**src/rtl/conv_encoder_serial_if.sv**
```systemverilog
// Handshake and data bundle between a block source and the serial convolutional encoder.
interface conv_encoder_serial_if #(
  parameter int N_BITS = 192
);
  logic                  start;
  logic [N_BITS-1:0]     m_text;
  logic [2*N_BITS-1:0]   encoder;
  logic                  done;
  logic                  busy;

  modport master (output start, m_text, input encoder, done, busy);
  modport slave  (input start, m_text, output encoder, done, busy);
endinterface

```
**src/rtl/conv_encoder_serial.sv**
```systemverilog
// Rate-1/2, constraint-length-7 convolutional encoder that serialises one message bit per clock
// and publishes the whole code word at once when the block completes.
module conv_encoder_serial #(
  parameter int         N_BITS = 192,
  parameter logic [6:0] G0     = 7'o133,
  parameter logic [6:0] G1     = 7'o171
) (
  input  logic                 clk,
  input  logic                 reset,
  conv_encoder_serial_if.slave bus
);

  localparam int CW = $clog2(N_BITS + 1);

  localparam logic [1:0] IDLE = 2'd0;
  localparam logic [1:0] RUN  = 2'd1;
  localparam logic [1:0] DONE = 2'd2;

  logic [1:0]          state;
  logic [N_BITS-1:0]   msg;
  logic [5:0]          hist;
  logic [CW-1:0]       cnt;
  logic [2*N_BITS-1:0] cw_buf;
  logic [2*N_BITS-1:0] cw_next;
  logic [6:0]          win;
  logic                bit_a;
  logic                bit_b;

  function automatic logic tap_xor(input logic [6:0] g, input logic [6:0] w);
    return ^(g & w);
  endfunction

  // win[6] is the current bit, win[6-i] the bit i steps back; msg shifts right so msg[0] is current.
  always_comb begin
    win     = {msg[0], hist};
    bit_a   = tap_xor(G0, win);
    bit_b   = tap_xor(G1, win);
    cw_next = {bit_a, bit_b, cw_buf[2*N_BITS-1:2]};
  end

  always_ff @(posedge clk or negedge reset) begin
    if (!reset) begin
      state       <= IDLE;
      msg         <= '0;
      hist        <= '0;
      cnt         <= '0;
      cw_buf      <= '0;
      bus.encoder <= '0;
      bus.done    <= 1'b0;
      bus.busy    <= 1'b0;
    end else begin
      case (state)
        IDLE: begin
          bus.done <= 1'b0;
          if (bus.start) begin
            msg      <= bus.m_text;
            hist     <= '0;
            cnt      <= '0;
            cw_buf   <= '0;
            bus.busy <= 1'b1;
            state    <= RUN;
          end
        end
        RUN: begin
          msg    <= msg >> 1;
          hist   <= {win[6], hist[5:1]};
          cw_buf <= cw_next;
          // Pairs enter at the top and shift down, so after N_BITS steps pair k sits at [2k+1:2k].
          if (cnt == CW'(N_BITS - 1)) begin
            bus.encoder <= cw_next;
            bus.done    <= 1'b1;
            state       <= DONE;
          end else begin
            cnt <= cnt + CW'(1);
          end
        end
        DONE: begin
          bus.done <= 1'b0;
          bus.busy <= 1'b0;
          state    <= IDLE;
        end
        default: state <= IDLE;
      endcase
    end
  end

endmodule

```
**src/flat_wrapper.sv**
```systemverilog
// flat-port wrapper written by rule: the top's interface ports become plain ports
module conv_encoder_serial_flat 
#(
  parameter int         N_BITS = 192,
  parameter logic [6:0] G0     = 7'o133,
  parameter logic [6:0] G1     = 7'o171
)
  (clk, reset, bus_start, bus_m_text, bus_encoder, bus_done, bus_busy);
  conv_encoder_serial_if #(.N_BITS(N_BITS)) bus_i ();
  input  logic clk;
  input  logic reset;
  input wire logic [$bits(bus_i.start)-1:0] bus_start;
  input wire logic [$bits(bus_i.m_text)-1:0] bus_m_text;
  output wire logic [$bits(bus_i.encoder)-1:0] bus_encoder;
  output wire logic [$bits(bus_i.done)-1:0] bus_done;
  output wire logic [$bits(bus_i.busy)-1:0] bus_busy;
  assign bus_i.start = bus_start;
  assign bus_i.m_text = bus_m_text;
  assign bus_encoder = bus_i.encoder;
  assign bus_done = bus_i.done;
  assign bus_busy = bus_i.busy;
  conv_encoder_serial #(.N_BITS(N_BITS), .G0(G0), .G1(G1)) u_core (.clk(clk), .reset(reset), .bus(bus_i));
endmodule
```
**config.mk**
```make
export PLATFORM = ihp-sg13g2
export DESIGN_NAME = conv_encoder_serial_flat
export DESIGN_NICKNAME = d
export VERILOG_FILES = /design/src/rtl/conv_encoder_serial_if.sv /design/src/rtl/conv_encoder_serial.sv /design/src/flat_wrapper.sv
export SDC_FILE = /design/constraint.sdc
export NUM_CORES = 1
export LEC_CHECK = 0
export BUFFER_PORTS_ARGS = -buffer_cell sg13g2_buf_2
export CORE_UTILIZATION = 60
export DETAILED_ROUTE_END_ITERATION = 16
export PLACE_DENSITY = 0.82
export RECOVER_POWER = 50
export SYNTH_ARGS = -nofsm -noshare
export SYNTH_HDL_FRONTEND = slang
export SYNTH_SLANG_ARGS = --single-unit
```
**constraint.sdc**
```tcl
create_clock -name clk -period 2 [get_ports clk]
set_input_delay 0.3 -clock clk [delete_from_list [all_inputs] [get_ports clk]]
set_output_delay 0.3 -clock clk [all_outputs]
set_load 0.01 [all_outputs]
```
Yosys cells after proc, flatten, opt, wreduce, memory -nomap -nowiden
Index checks and enable logic that the tools add are counted.
{"block": "word_totals", "reg_bits": 978, "wordCells": 44}
{"block": "classes", "addsub": 1, "eq_ne": 6, "mux": 16, "reduce_logical": 13}
{"op": "$pmux W384 S2", "n": 1}
{"op": "$mux W384", "n": 1}
{"op": "$pmux W192 S2", "n": 1}
{"op": "$mux W192", "n": 1}
{"op": "$mux W8", "n": 2}
{"op": "$pmux W8 S2", "n": 1}
{"op": "$reduce_xor A7 Y1", "n": 2}
{"op": "$pmux W6 S2", "n": 1}
{"op": "$reduce_and A2 Y1", "n": 5}
{"op": "$add A8 B1 Y8 const B", "n": 1}
{"op": "$eq A8 B8 Y1 const B", "n": 1}
{"op": "$mux W6", "n": 1}
{"op": "$reduce_bool A2 Y1", "n": 3}
{"op": "$mux W2", "n": 2}
{"op": "$ne A2 B2 Y1 const B", "n": 2}
{"op": "$pmux W1 S2", "n": 2}
{"op": "$pmux W2 S2", "n": 1}
{"op": "$reduce_and A3 Y1", "n": 1}
{"op": "$eq A2 B1 Y1 const B", "n": 1}
{"op": "$eq A2 B2 Y1 const B", "n": 1}
{"op": "$logic_not A2 Y1", "n": 1}
{"op": "$mux W1", "n": 2}
{"op": "$ne A2 B1 Y1 const B", "n": 1}
{"op": "$reduce_or A2 Y1", "n": 1}

Logic depth before layout (Yosys ltp)
Gate-level depths: netlist of run 1.
{"block": "depth", "word_depth": 4, "ltp_mapped": 8, "ltp_nobuf": 4}

Least setup slack after synthesis of run 1
OpenSTA, ideal clock, no wires.
{"block": "synth_timing", "path_kind": "reg-to-reg", "startpoint": "reg u_core.state[1]", "endpoint": "reg u_core.bus.encoder[100] (netlist name)", "arrival_time_ns": 1.036, "path_slack_ns": 0.843, "path_stages_with_launch": 9, "n_path_buf": 5, "synth_period_minus_slack_ns": 1.157, "path_cell_list": "dfrbpq_1 > buf_8 > nand2b_1 > buf_4 > nor4_2 > buf_8 > buf_16 > buf_16 > mux2_1"}
{"block": "synth_via", "elab_chain_len": 2}
{"element": "start: declaration", "line_no": "conv_encoder_serial.sv:19", "rtl": "logic [1:0] state;"}
{"element": "start signal: assignment", "line_no": "conv_encoder_serial.sv:43", "rtl": "state <= IDLE;"}
{"element": "start signal: assignment", "line_no": "conv_encoder_serial.sv:61", "rtl": "state <= RUN;"}
{"element": "start signal: assignment", "line_no": "conv_encoder_serial.sv:72", "rtl": "state <= DONE;"}
{"element": "$eq A2 B1 Y1", "line_no": "conv_encoder_serial.sv:52", "rtl": "case (state)"}
{"element": "$reduce_and A2 Y1 (no source line)"}
No other way between the ends.
A chain may end at the register's enable or synchronous reset.

Final worst setup path of run 1
{"block": "layout_timing", "startpoint": "reg u_core.cnt[0]", "endpoint": "reg u_core.bus.encoder[201] (netlist name)"}
{"block": "layout_via", "elab_chain_len": 2}
{"element": "start: declaration", "line_no": "conv_encoder_serial.sv:22", "rtl": "logic [CW-1:0] cnt;"}
{"element": "start signal: assignment", "line_no": "conv_encoder_serial.sv:74", "rtl": "cnt <= cnt + CW'(1);"}
{"element": "$eq A8 B8 Y1", "line_no": "conv_encoder_serial.sv:69", "rtl": "if (cnt == CW'(N_BITS - 1)) begin"}
{"element": "$reduce_and A2 Y1 (no source line)"}
No other way between the ends.

==> flow_summary.toml, run 1 <==
[power]
power_frac_comb_pct = 9.3
p_leak_uw = 2.89
swShare_pct = 17.3
peakVddDrop_mv = 12.7
total_power_uw = 56800
power.density_nw_per_um2 = 663
p_seq_share_pct = 57.5
internal-power_uw = 47000
switchingPower_uw = 9830
p_clk_share_pct = 33.3

[clocking]
postCtsSetupBuffers = 0
root_buffer = "buf_16"
clkSinkCount = 976
hold_buffers = 0
path_clk_slew_ns = 0.02
numCtsBuffers = 171
cts_max_path_buffers = 4
clkLatencyLatePin_ns = 0.40
htree_levels = 5
cts_resized = 0
cts_tree = "done"

[route]
num_vias = 25679
drt-initial-drc-count = 1725
avgViaCountPerCell = 6.71
wl_per_cell_um = 37.7
remaining_drc_errors = 0
finalWirelength_um = 144000
ant_nets = 0
first_pass_iters = 5

[yosys]
synth_area_um2 = 72300
syn-num-nets = 2967
ys_types = 28
ys_seq_area_share_pct = 66.2
netlist_instances = 2772
avgSynthCellArea_um2 = 26.1
yosys_warnings = 1
synthFlopType = "dfrbpq_1"
synth-seq-cells = 976

[status]
status = "finished, violations left"
violations = "max-fanout violations"

[final_layout]
finalNetCount = 4019
areaGrowthSynthToFinish_pct = 18.5
nFillCells = 4397
layout-drive-gt1-share_pct = 17.0
fin_util_pct = 71.8
final_cell_area_um2 = 85600
antennaDiodeCount = 0

[worst_hold_path]
hold_path_class = "in -> reg"
hold_start = "bus_m_text[191]"
min_to = "u_core.msg[191]"
whs_path_depth = 3

[setup_path]
crit_family = "buffers and inverters"
reg2reg_depth = 8
reg2reg_from = "u_core.cnt[0]"
cp_data_required_time_ns = 2.27
worst_path_max_delay_cell = "nor4_2"
ff2ff_setup_slack_ns = 0.23
slowest_delay_ns = 0.26
start_kind = "register"
r2r-end = "u_core.bus.encoder[201]"
critPathMaxFanout = 8
arrival_ns = 2.04
crit_buf_inv = 5
endpoint_kind = "register"
crit_type = "reg -> reg"
path_cells = "nand4_1 -> nor4_2 -> buf_8 -> buf_8 -> buf_2 -> buf_2 -> buf_1 -> mux2_1"

[sta]
max_freq_ghz = 0.565
rsz0062_at_grt = "no"
drv_fanout = 1
setup_viol = 0
hold_slack_ns = 0.0993
fin_crit_ns = 1.77
hold_violations = 0
tns_ns = 0
worstMarginPinSlew_ns = 0.414
relSlewSlack_pct = 83.5
fin_crit_sh_pct = 88.5
slew_viol_final = 0
skew_ns = 0.0187

[floorplan]
boundaryPins = 581
die_x_um = 382
num_rows = 91
initial_core_util_pct = 60.6
die-area_um2 = 146000
die_h_um = 382
core_um2 = 119000
taps = 0

[global_routing]
track_usage_pct = 12.5
grt_pass1_wl_um = 217000
grt_pass1_vias = 27167
gr-total-overflow = 0
grt_antenna_before_repair = 0
grt_max_degree = 17

[placed_design]
placed_cell_area_um2 = 78100
gp_congestion = 0.598
portBuffers = 580
dp_hpwl_um = 106000

[run]
max_cap_violations = 0
## logic make-up (layout without fill, tap and decap cells)
logic type	after synthesis	count (layout)	share of synthesized area, %
flops	976	976	66.2
xor+xnor	7	7	0.141
simple gates	32	32	0.424
compound gates	410	410	6.13
buf+inv	583	1639	7.95
mux	764	764	19.2
## metrics by stage
step / cells / setup slack, ns
after detailed placement: 3651 / 0.285
after floorplan: 2772 / 0.843
after global routing: 3828 / 0.161
after CTS: 3828 / 0.260
after global placement: 3648 / 0.325
final: 3828 / 0.229
## cell type report
cell class / count / area, um2 / area share, %
clock buffer: 177 / 8030 / 9.37
multi-input combinational: 1213 / 18700 / 21.8
sequential: 976 / 47800 / 55.8
inverter: 396 / 2160 / 2.52
timing repair buffer: 1066 / 8940 / 10.4
## per-layer routing
| layer | up-vias | global-route usage, % | wire, um |
|---|---|---|---|
| Metal5 | - | 0 | 0 |
| Metal4 | 0 | 0.271 | 4110 |
| Metal3 | 625 | 19.5 | 63100 |
| Metal2 | 12453 | 31.4 | 77100 |
| Metal1 | 12601 | - | - |
## registers in the layout, indices dropped and copies added, names as in the netlist
signal / cells
u_core.bus.done: 1
u_core.msg: 192
u_core.cnt: 8
u_core.cw_buf: 382
u_core.hist: 6
u_core.bus.busy: 1
u_core.bus.encoder: 384
u_core.state: 2
## Yosys cell counts (5+ instances only)
library cell / number / share of area (%)
buf_8: 13 / 0.42
buf_4: 33 / 0.66
a22oi_1: 389 / 5.8
inv_1: 396 / 3.0
o21ai_1: 13 / 0.16
buf_2: 97 / 1.2
mux2_1: 764 / 19
nand2_1: 9 / 0.090
buf_16: 42 / 2.6
dfrbpq_1: 976 / 66
nand3_1: 5 / 0.063
xnor2_1: 6 / 0.12
## worst reg2reg max path, stage by stage (launching register included)
cell      delay, ns
dfrbpq_1       0.25
nand4_1        0.19
nor4_2         0.26
buf_8          0.16
buf_8          0.09
buf_2          0.14
buf_2          0.11
buf_1          0.22
mux2_1         0.23
## power groups by stage
stage	registers, uW	clock network [uW]	logic (uW)
after detailed placement	32800	0	5230
final	32600	18900	5250
after global routing	32900	19600	5720
after CTS	32700	18900	5320
after floorplan	32100	0	3810
after global placement	32700	0	4970
## worst max-delay path by stage
| stage | start | end | cells past startpoint |
|---|---|---|---|
| floorplan | u_core.state[1] | u_core.bus.encoder[100] | 8 |
| global placement | bus_start | u_core.cw_buf[225] | 8 |
| detailed placement | u_core.cnt[0] | u_core.bus.encoder[273] | 8 |
| CTS | u_core.cnt[0] | u_core.bus.encoder[201] | 8 |
| global route | u_core.cnt[0] | u_core.bus.encoder[201] | 8 |
| finish | u_core.cnt[0] | u_core.bus.encoder[201] | 8 |
## layout by cell type, fill, tap and decap left out, drive strengths merged
cell / count
nand3: 5
mux2: 764
a22oi: 389
o21ai: 13
a21o: 4
and3: 1
dfrbpq: 976
nand4: 2
nor2: 2
xor2: 1
and4: 2
nor4: 2
nand2: 9
and2: 1
nand3b: 1
or2: 1
nor2b: 3
xnor2: 6
nand2b: 3
buf: 1243
inv: 396
a21oi: 4
Note: power is estimated with default switching activity, not from simulation.
==> run 2, diff against run 1 <==
==> constraint.sdc (replaced) <==
create_clock -name clk -period 2 [get_ports clk]
set_input_delay 0.1 -clock clk [delete_from_list [all_inputs] [get_ports clk]]
set_output_delay 0.1 -clock clk [all_outputs]
set_load 0.01 [all_outputs]
==> flow_summary.toml, run 2 (synthesized netlist as in run 1, its figures left out) <==
[final_layout]
top_regs = "u_core.bus.encoder: 384 flops, u_core.cw_buf: 382 flops, u_core.msg: 192 flops"
finalNetCount = 4210
layout_common_cells = "dfrbpq_1 (976), mux2_1 (764), buf_1 (762), inv_1 (396), a22oi_1 (389)"
areaGrowthSynthToFinish_pct = 22.2
nFillCells = 4173
instances_no_fill = 4020
layout-drive-gt1-share_pct = 12.0
largest-register = "u_core.bus.encoder"
layout_commonest_cell = "dfrbpq_1"
largest_reg_flops = 384

[global_routing]
grt_max_degree = 17
grt_antenna_before_repair = 1
grt_pass1_wl_um = 238000
gr-total-overflow = 0
busiest_layer = "Metal2"
grt_pass1_vias = 28438
metal3_usage_pct = 19.9
use_metal4_pct = 0.966
track_usage_pct = 13.9
use_metal2_pct = 36.4

[status]
status = "finished, violations left"
violations = "max-fanout violations"

[clocking]
path_clk_slew_ns = 0.02
clkLatencyLatePin_ns = 0.41
cts_tree = "done"
htree_levels = 5
root_buffer = "buf_16"
clkSinkCount = 976
numCtsBuffers = 171
cts_max_path_buffers = 4

[placed_design]
dp_slack_ns = 0.338
dp_hpwl_um = 107000
gp_congestion = 0.601
portBuffers = 580
place_inst = 3649

[sta]
skew_ns = 0.0217
fin_crit_ns = 1.67
max_freq_ghz = 0.599
drv_fanout = 1
relSlewSlack_pct = 84.5
fin_crit_sh_pct = 83.4
setup_viol = 0
slew_viol_final = 0
hold_violations = 0
finalWorstSetupSlack_ns = 0.332
rsz0062_at_grt = "no"
worstMarginPinSlew_ns = 0.389
tns_ns = 0

[floorplan]
die_x_um = 382
core_um2 = 119000
num_rows = 91
initial_core_util_pct = 60.6
die-area_um2 = 146000
boundaryPins = 581
taps = 0
die_h_um = 382

[setup_path]
endpoint_kind = "register"
critPathMaxFanout = 8
cp_data_required_time_ns = 2.26
crit_family = "buffers and inverters"
path_cells = "nand4_1 -> nor4_2 -> buf_4 -> buf_1 -> buf_1 -> mux2_1"
worst_path_max_delay_cell = "buf_1"
start_kind = "register"
crit_type = "reg -> reg"
slowest_delay_ns = 0.25
arrival_ns = 1.93
cpMostUsedCell = "buf_1"
crit_buf_inv = 3

[route]
avgViaCountPerCell = 6.87
remaining_drc_errors = 0
drt-initial-drc-count = 2097
first_pass_iters = 5
ant_nets = 0
num_vias = 27622
wl_per_cell_um = 40.0
finalWirelength_um = 161000

[power]
p_leak_uw = 2.79
power.density_nw_per_um2 = 651
peakVddDrop_mv = 15.1

[worst_hold_path]
hold_path_class = "in -> reg"

[run]
max_cap_violations = 0
run 2: cell types whose count changed in the layout (fill, tap and decap cells not counted):
| cell | change |
|---|---|
| antennanp | +1 |
| a21oi_2 | +1 |
| buf_1 | +170 |
| buf_8 | -13 |
| dlygate4sd3_1 | +193 |
| buf_4 | -3 |
| a21oi_1 | -1 |
| buf_2 | -156 |
run 2: metrics by stage:
stage          area (um2)  power [uW]  util, %  hold WS (ns)
2_1_floorplan       72300       35900        -         0.197
3_3_place_gp        77700       37600     65.2         0.281
3_5_place_dp        77800       38000     65.2         0.282
4_1_cts             88900       57000     74.6       0.00188
5_1_grt             88300       58800     74.1      0.000468
6_report            88300       57400     74.1        0.0504
run 2: worst register-to-register path: stages (launching register included):
cell	delay [ns]
dfrbpq_1	0.23
nand4_1	0.22
nor4_2	0.22
buf_4	0.21
buf_1	0.18
buf_1	0.25
mux2_1	0.23
run 2: worst paths after layout:
path / start / to / slack (ns) / cells past startpoint
max: u_core.cnt[1] / u_core.bus.encoder[77] / 0.33 / 6
min: bus_m_text[29] / u_core.msg[29] / 0.05 / 3
max reg2reg: u_core.cnt[1] / u_core.bus.encoder[77] / 0.33 / 6
min reg2reg: u_core.bus.busy / u_core.bus.busy / 0.30 / 2
max in group asynchronous: reset / u_core.msg[128] / 0.41 / 6
min in group asynchronous: reset / u_core.cw_buf[174] / 0.31 / 2
run 2: metal layers:
layer / part of all wire (%) / wire (um)
Metal2: 54 / 87100
Metal3: 41 / 65100
Metal4: 5.1 / 8200
Metal5: 0.11 / 179
run 2: power by group:
part           switching [uW]  internal, uW
combinational            2470          3200
sequential               1770         31000
clock                    6110         12900
total                   10400         47100
run 2: repair_timing:
| action | 4_1_cts | 5_1_grt |
|---|---|---|
| setup buffers | 0 | 0 |
| endpoints found under the hold margin | 190 | 2 |
| gates resized for setup | 0 | 0 |
| hold buffers | 191 | 2 |
run 2: area by class of cell:
| cell class | instances | area, um2 | share of cell area (%) |
|---|---|---|---|
| Sequential cell | 976 | 47800 | 54.2 |
| Multi-Input combinational cell | 1213 | 18700 | 21.2 |
| Clock buffer | 177 | 8030 | 9.09 |
| Timing Repair Buffer | 1257 | 11600 | 13.1 |
| Antenna cell | 1 | 5.44 | 0.00617 |
| Inverter | 396 | 2160 | 2.44 |
==> run 3, diff against run 2 <==
--- a/config.mk
+++ b/config.mk
@@ -6,9 +6,9 @@
 export NUM_CORES = 1
 export LEC_CHECK = 0
 export BUFFER_PORTS_ARGS = -buffer_cell sg13g2_buf_2
-export CORE_UTILIZATION = 60
+export CORE_UTILIZATION = 57
 export DETAILED_ROUTE_END_ITERATION = 16
-export PLACE_DENSITY = 0.82
+export PLACE_DENSITY = 0.78
 export RECOVER_POWER = 50
 export SYNTH_ARGS = -nofsm -noshare
 export SYNTH_HDL_FRONTEND = slang
==> constraint.sdc (replaced) <==
create_clock -name clk -period 1.7 [get_ports clk]
set_input_delay 0.085 -clock clk [delete_from_list [all_inputs] [get_ports clk]]
set_output_delay 0.085 -clock clk [all_outputs]
set_load 0.01 [all_outputs]
==> flow_summary.toml, run 3 (synthesized netlist as in run 1, its figures left out) <==
[worst_hold_path]
hold_path_class = "in -> async"

[route]
first_pass_iters = 4
drt-initial-drc-count = 1658
wl_per_cell_um = 36.9
avgViaCountPerCell = 6.61
ant_nets = 0
num_vias = 26617
finalWirelength_um = 148000
remaining_drc_errors = 0

[power]
p_leak_uw = 3.10
p_clk_share_pct = 33.0
peakVddDrop_mv = 9.71
switchingPower_uw = 11600
power.density_nw_per_um2 = 757
internal-power_uw = 55500
power_frac_comb_pct = 9.7
swShare_pct = 17.3
p_seq_share_pct = 57.3

[final_layout]
top_regs = "u_core.bus.encoder: 384 flops, u_core.cw_buf: 382 flops, u_core.msg: 192 flops"
regArea_um2 = 47800
antennaDiodeCount = 0
finalNetCount = 4220
fin_util_pct = 70.9
multi_input_area_um2 = 18700
layout_common_cells = "dfrbpq_1 (975), mux2_1 (764), buf_1 (763), inv_1 (396), a22oi_1 (389)"
largest_reg_flops = 384
final_cell_area_um2 = 88600
layout-drive-gt1-share_pct = 12.2
areaGrowthSynthToFinish_pct = 22.7
largest-register = "u_core.bus.encoder"
layout_commonest_cell = "dfrbpq_1"
nFillCells = 4807

[setup_path]
crit_buf_inv = 5
crit_family = "buffers and inverters"
worst_path_max_delay_cell = "dfrbpq_1"
arrival_ns = 1.91
endpoint_kind = "register"
critPathLaunch = "u_core.cnt[1]"
ff2ff_setup_slack_ns = 0.06
start_kind = "register"
slowest_delay_ns = 0.24
path_cells = "nand4_1 -> nor4_2 -> buf_2 -> buf_2 -> buf_8 -> buf_1 -> buf_1 -> mux2_1"
cp_data_required_time_ns = 1.98
critPathMaxFanout = 8
crit_type = "reg -> reg"
reg2reg_from = "u_core.cnt[1]"

[sta]
fin_crit_ns = 1.64
hold_violations = 0
skew_ns = 0.0484
relSlewSlack_pct = 86.1
setup_viol = 0
slew_viol_final = 0
rsz0062_at_grt = "no"
worstMarginPinSlew_ns = 0.349
fin_crit_sh_pct = 96.2
max_freq_ghz = 0.612
drv_fanout = 1
finalWorstSetupSlack_ns = 0.0649

[global_routing]
grt_max_degree = 17
grt_pass1_vias = 27531
track_usage_pct = 12.3
gr-total-overflow = 0
grt_antenna_before_repair = 0
grt_pass1_wl_um = 221000

[placed_design]
placed_cell_area_um2 = 78300
gp_congestion = 0.601
dp_slack_ns = -0.0474
portBuffers = 580
dp_hpwl_um = 106000

[floorplan]
initial_core_util_pct = 57.8
num_rows = 93
taps = 0
die-area_um2 = 153000
core_um2 = 125000
die_x_um = 391
boundaryPins = 581
die_h_um = 391

[status]
status = "finished, violations left"
violations = "max-fanout violations"

[clocking]
cts_max_path_buffers = 4
numCtsBuffers = 171
root_buffer = "buf_16"
clkSinkCount = 976
clkLatencyLatePin_ns = 0.42
htree_levels = 5
cts_tree = "done"
path_clk_slew_ns = 0.02

[run]
max_cap_violations = 0
run 3: layer usage:
metal   GRT usage [%]  vias to the layer above  wire length [um]
Metal1              -                    13013                 -
Metal2           31.9                    12883             81100
Metal3           18.3                      713             62100
Metal4          0.414                        8              5240
Metal5              0                        -                38
run 3: cell type report:
type / count / share of cell area, %
flip-flops and latches: 976 / 53.9
multi-input cells: 1213 / 21.1
repair buffers: 1267 / 13.5
clock buffers: 177 / 9.06
inverters: 396 / 2.43
run 3: power groups by stage:
stage	registers [uW]	logic, uW	clock network [uW]
floorplan	37800	4480	0
global placement	38400	5880	0
detailed placement	38600	6170	0
CTS	38400	6510	22200
global route	38700	7080	23100
finish	38400	6530	22100
run 3: metrics by stage:
step	TNS [ns]	power, uW	instances	hold WS (ns)
6_report	0	67100	4029	0.238
5_1_grt	0	68900	4029	0.0860
4_1_cts	0	67000	4030	0.0766
3_5_place_dp	-0.847	44700	3658	0.284
3_3_place_gp	0	44300	3651	0.276
2_1_floorplan	0	42300	2772	0.182
run 3: timing repair:
| action | CTS | global route |
|---|---|---|
| setup buffers | 1 | 0 |
| hold buffers | 194 | 0 |
| endpoints found under the setup margin | 17 | 3 |
| resized for setup | 1 | 4 |
| hold endpoints to repair | 193 | 0 |
| pin swaps | 1 | 1 |
| cloned | 0 | 0 |
run 3: final timing paths:
path | to | cells after the start
setup / recovery | u_core.bus.encoder[184] | 8
hold / removal | u_core.bus.encoder[269] | 2
setup reg to reg | u_core.bus.encoder[184] | 8
hold reg to reg | u_core.bus.busy | 2
max in group asynchronous | u_core.bus.encoder[359] | 6
min in group clk | u_core.bus.busy | 2
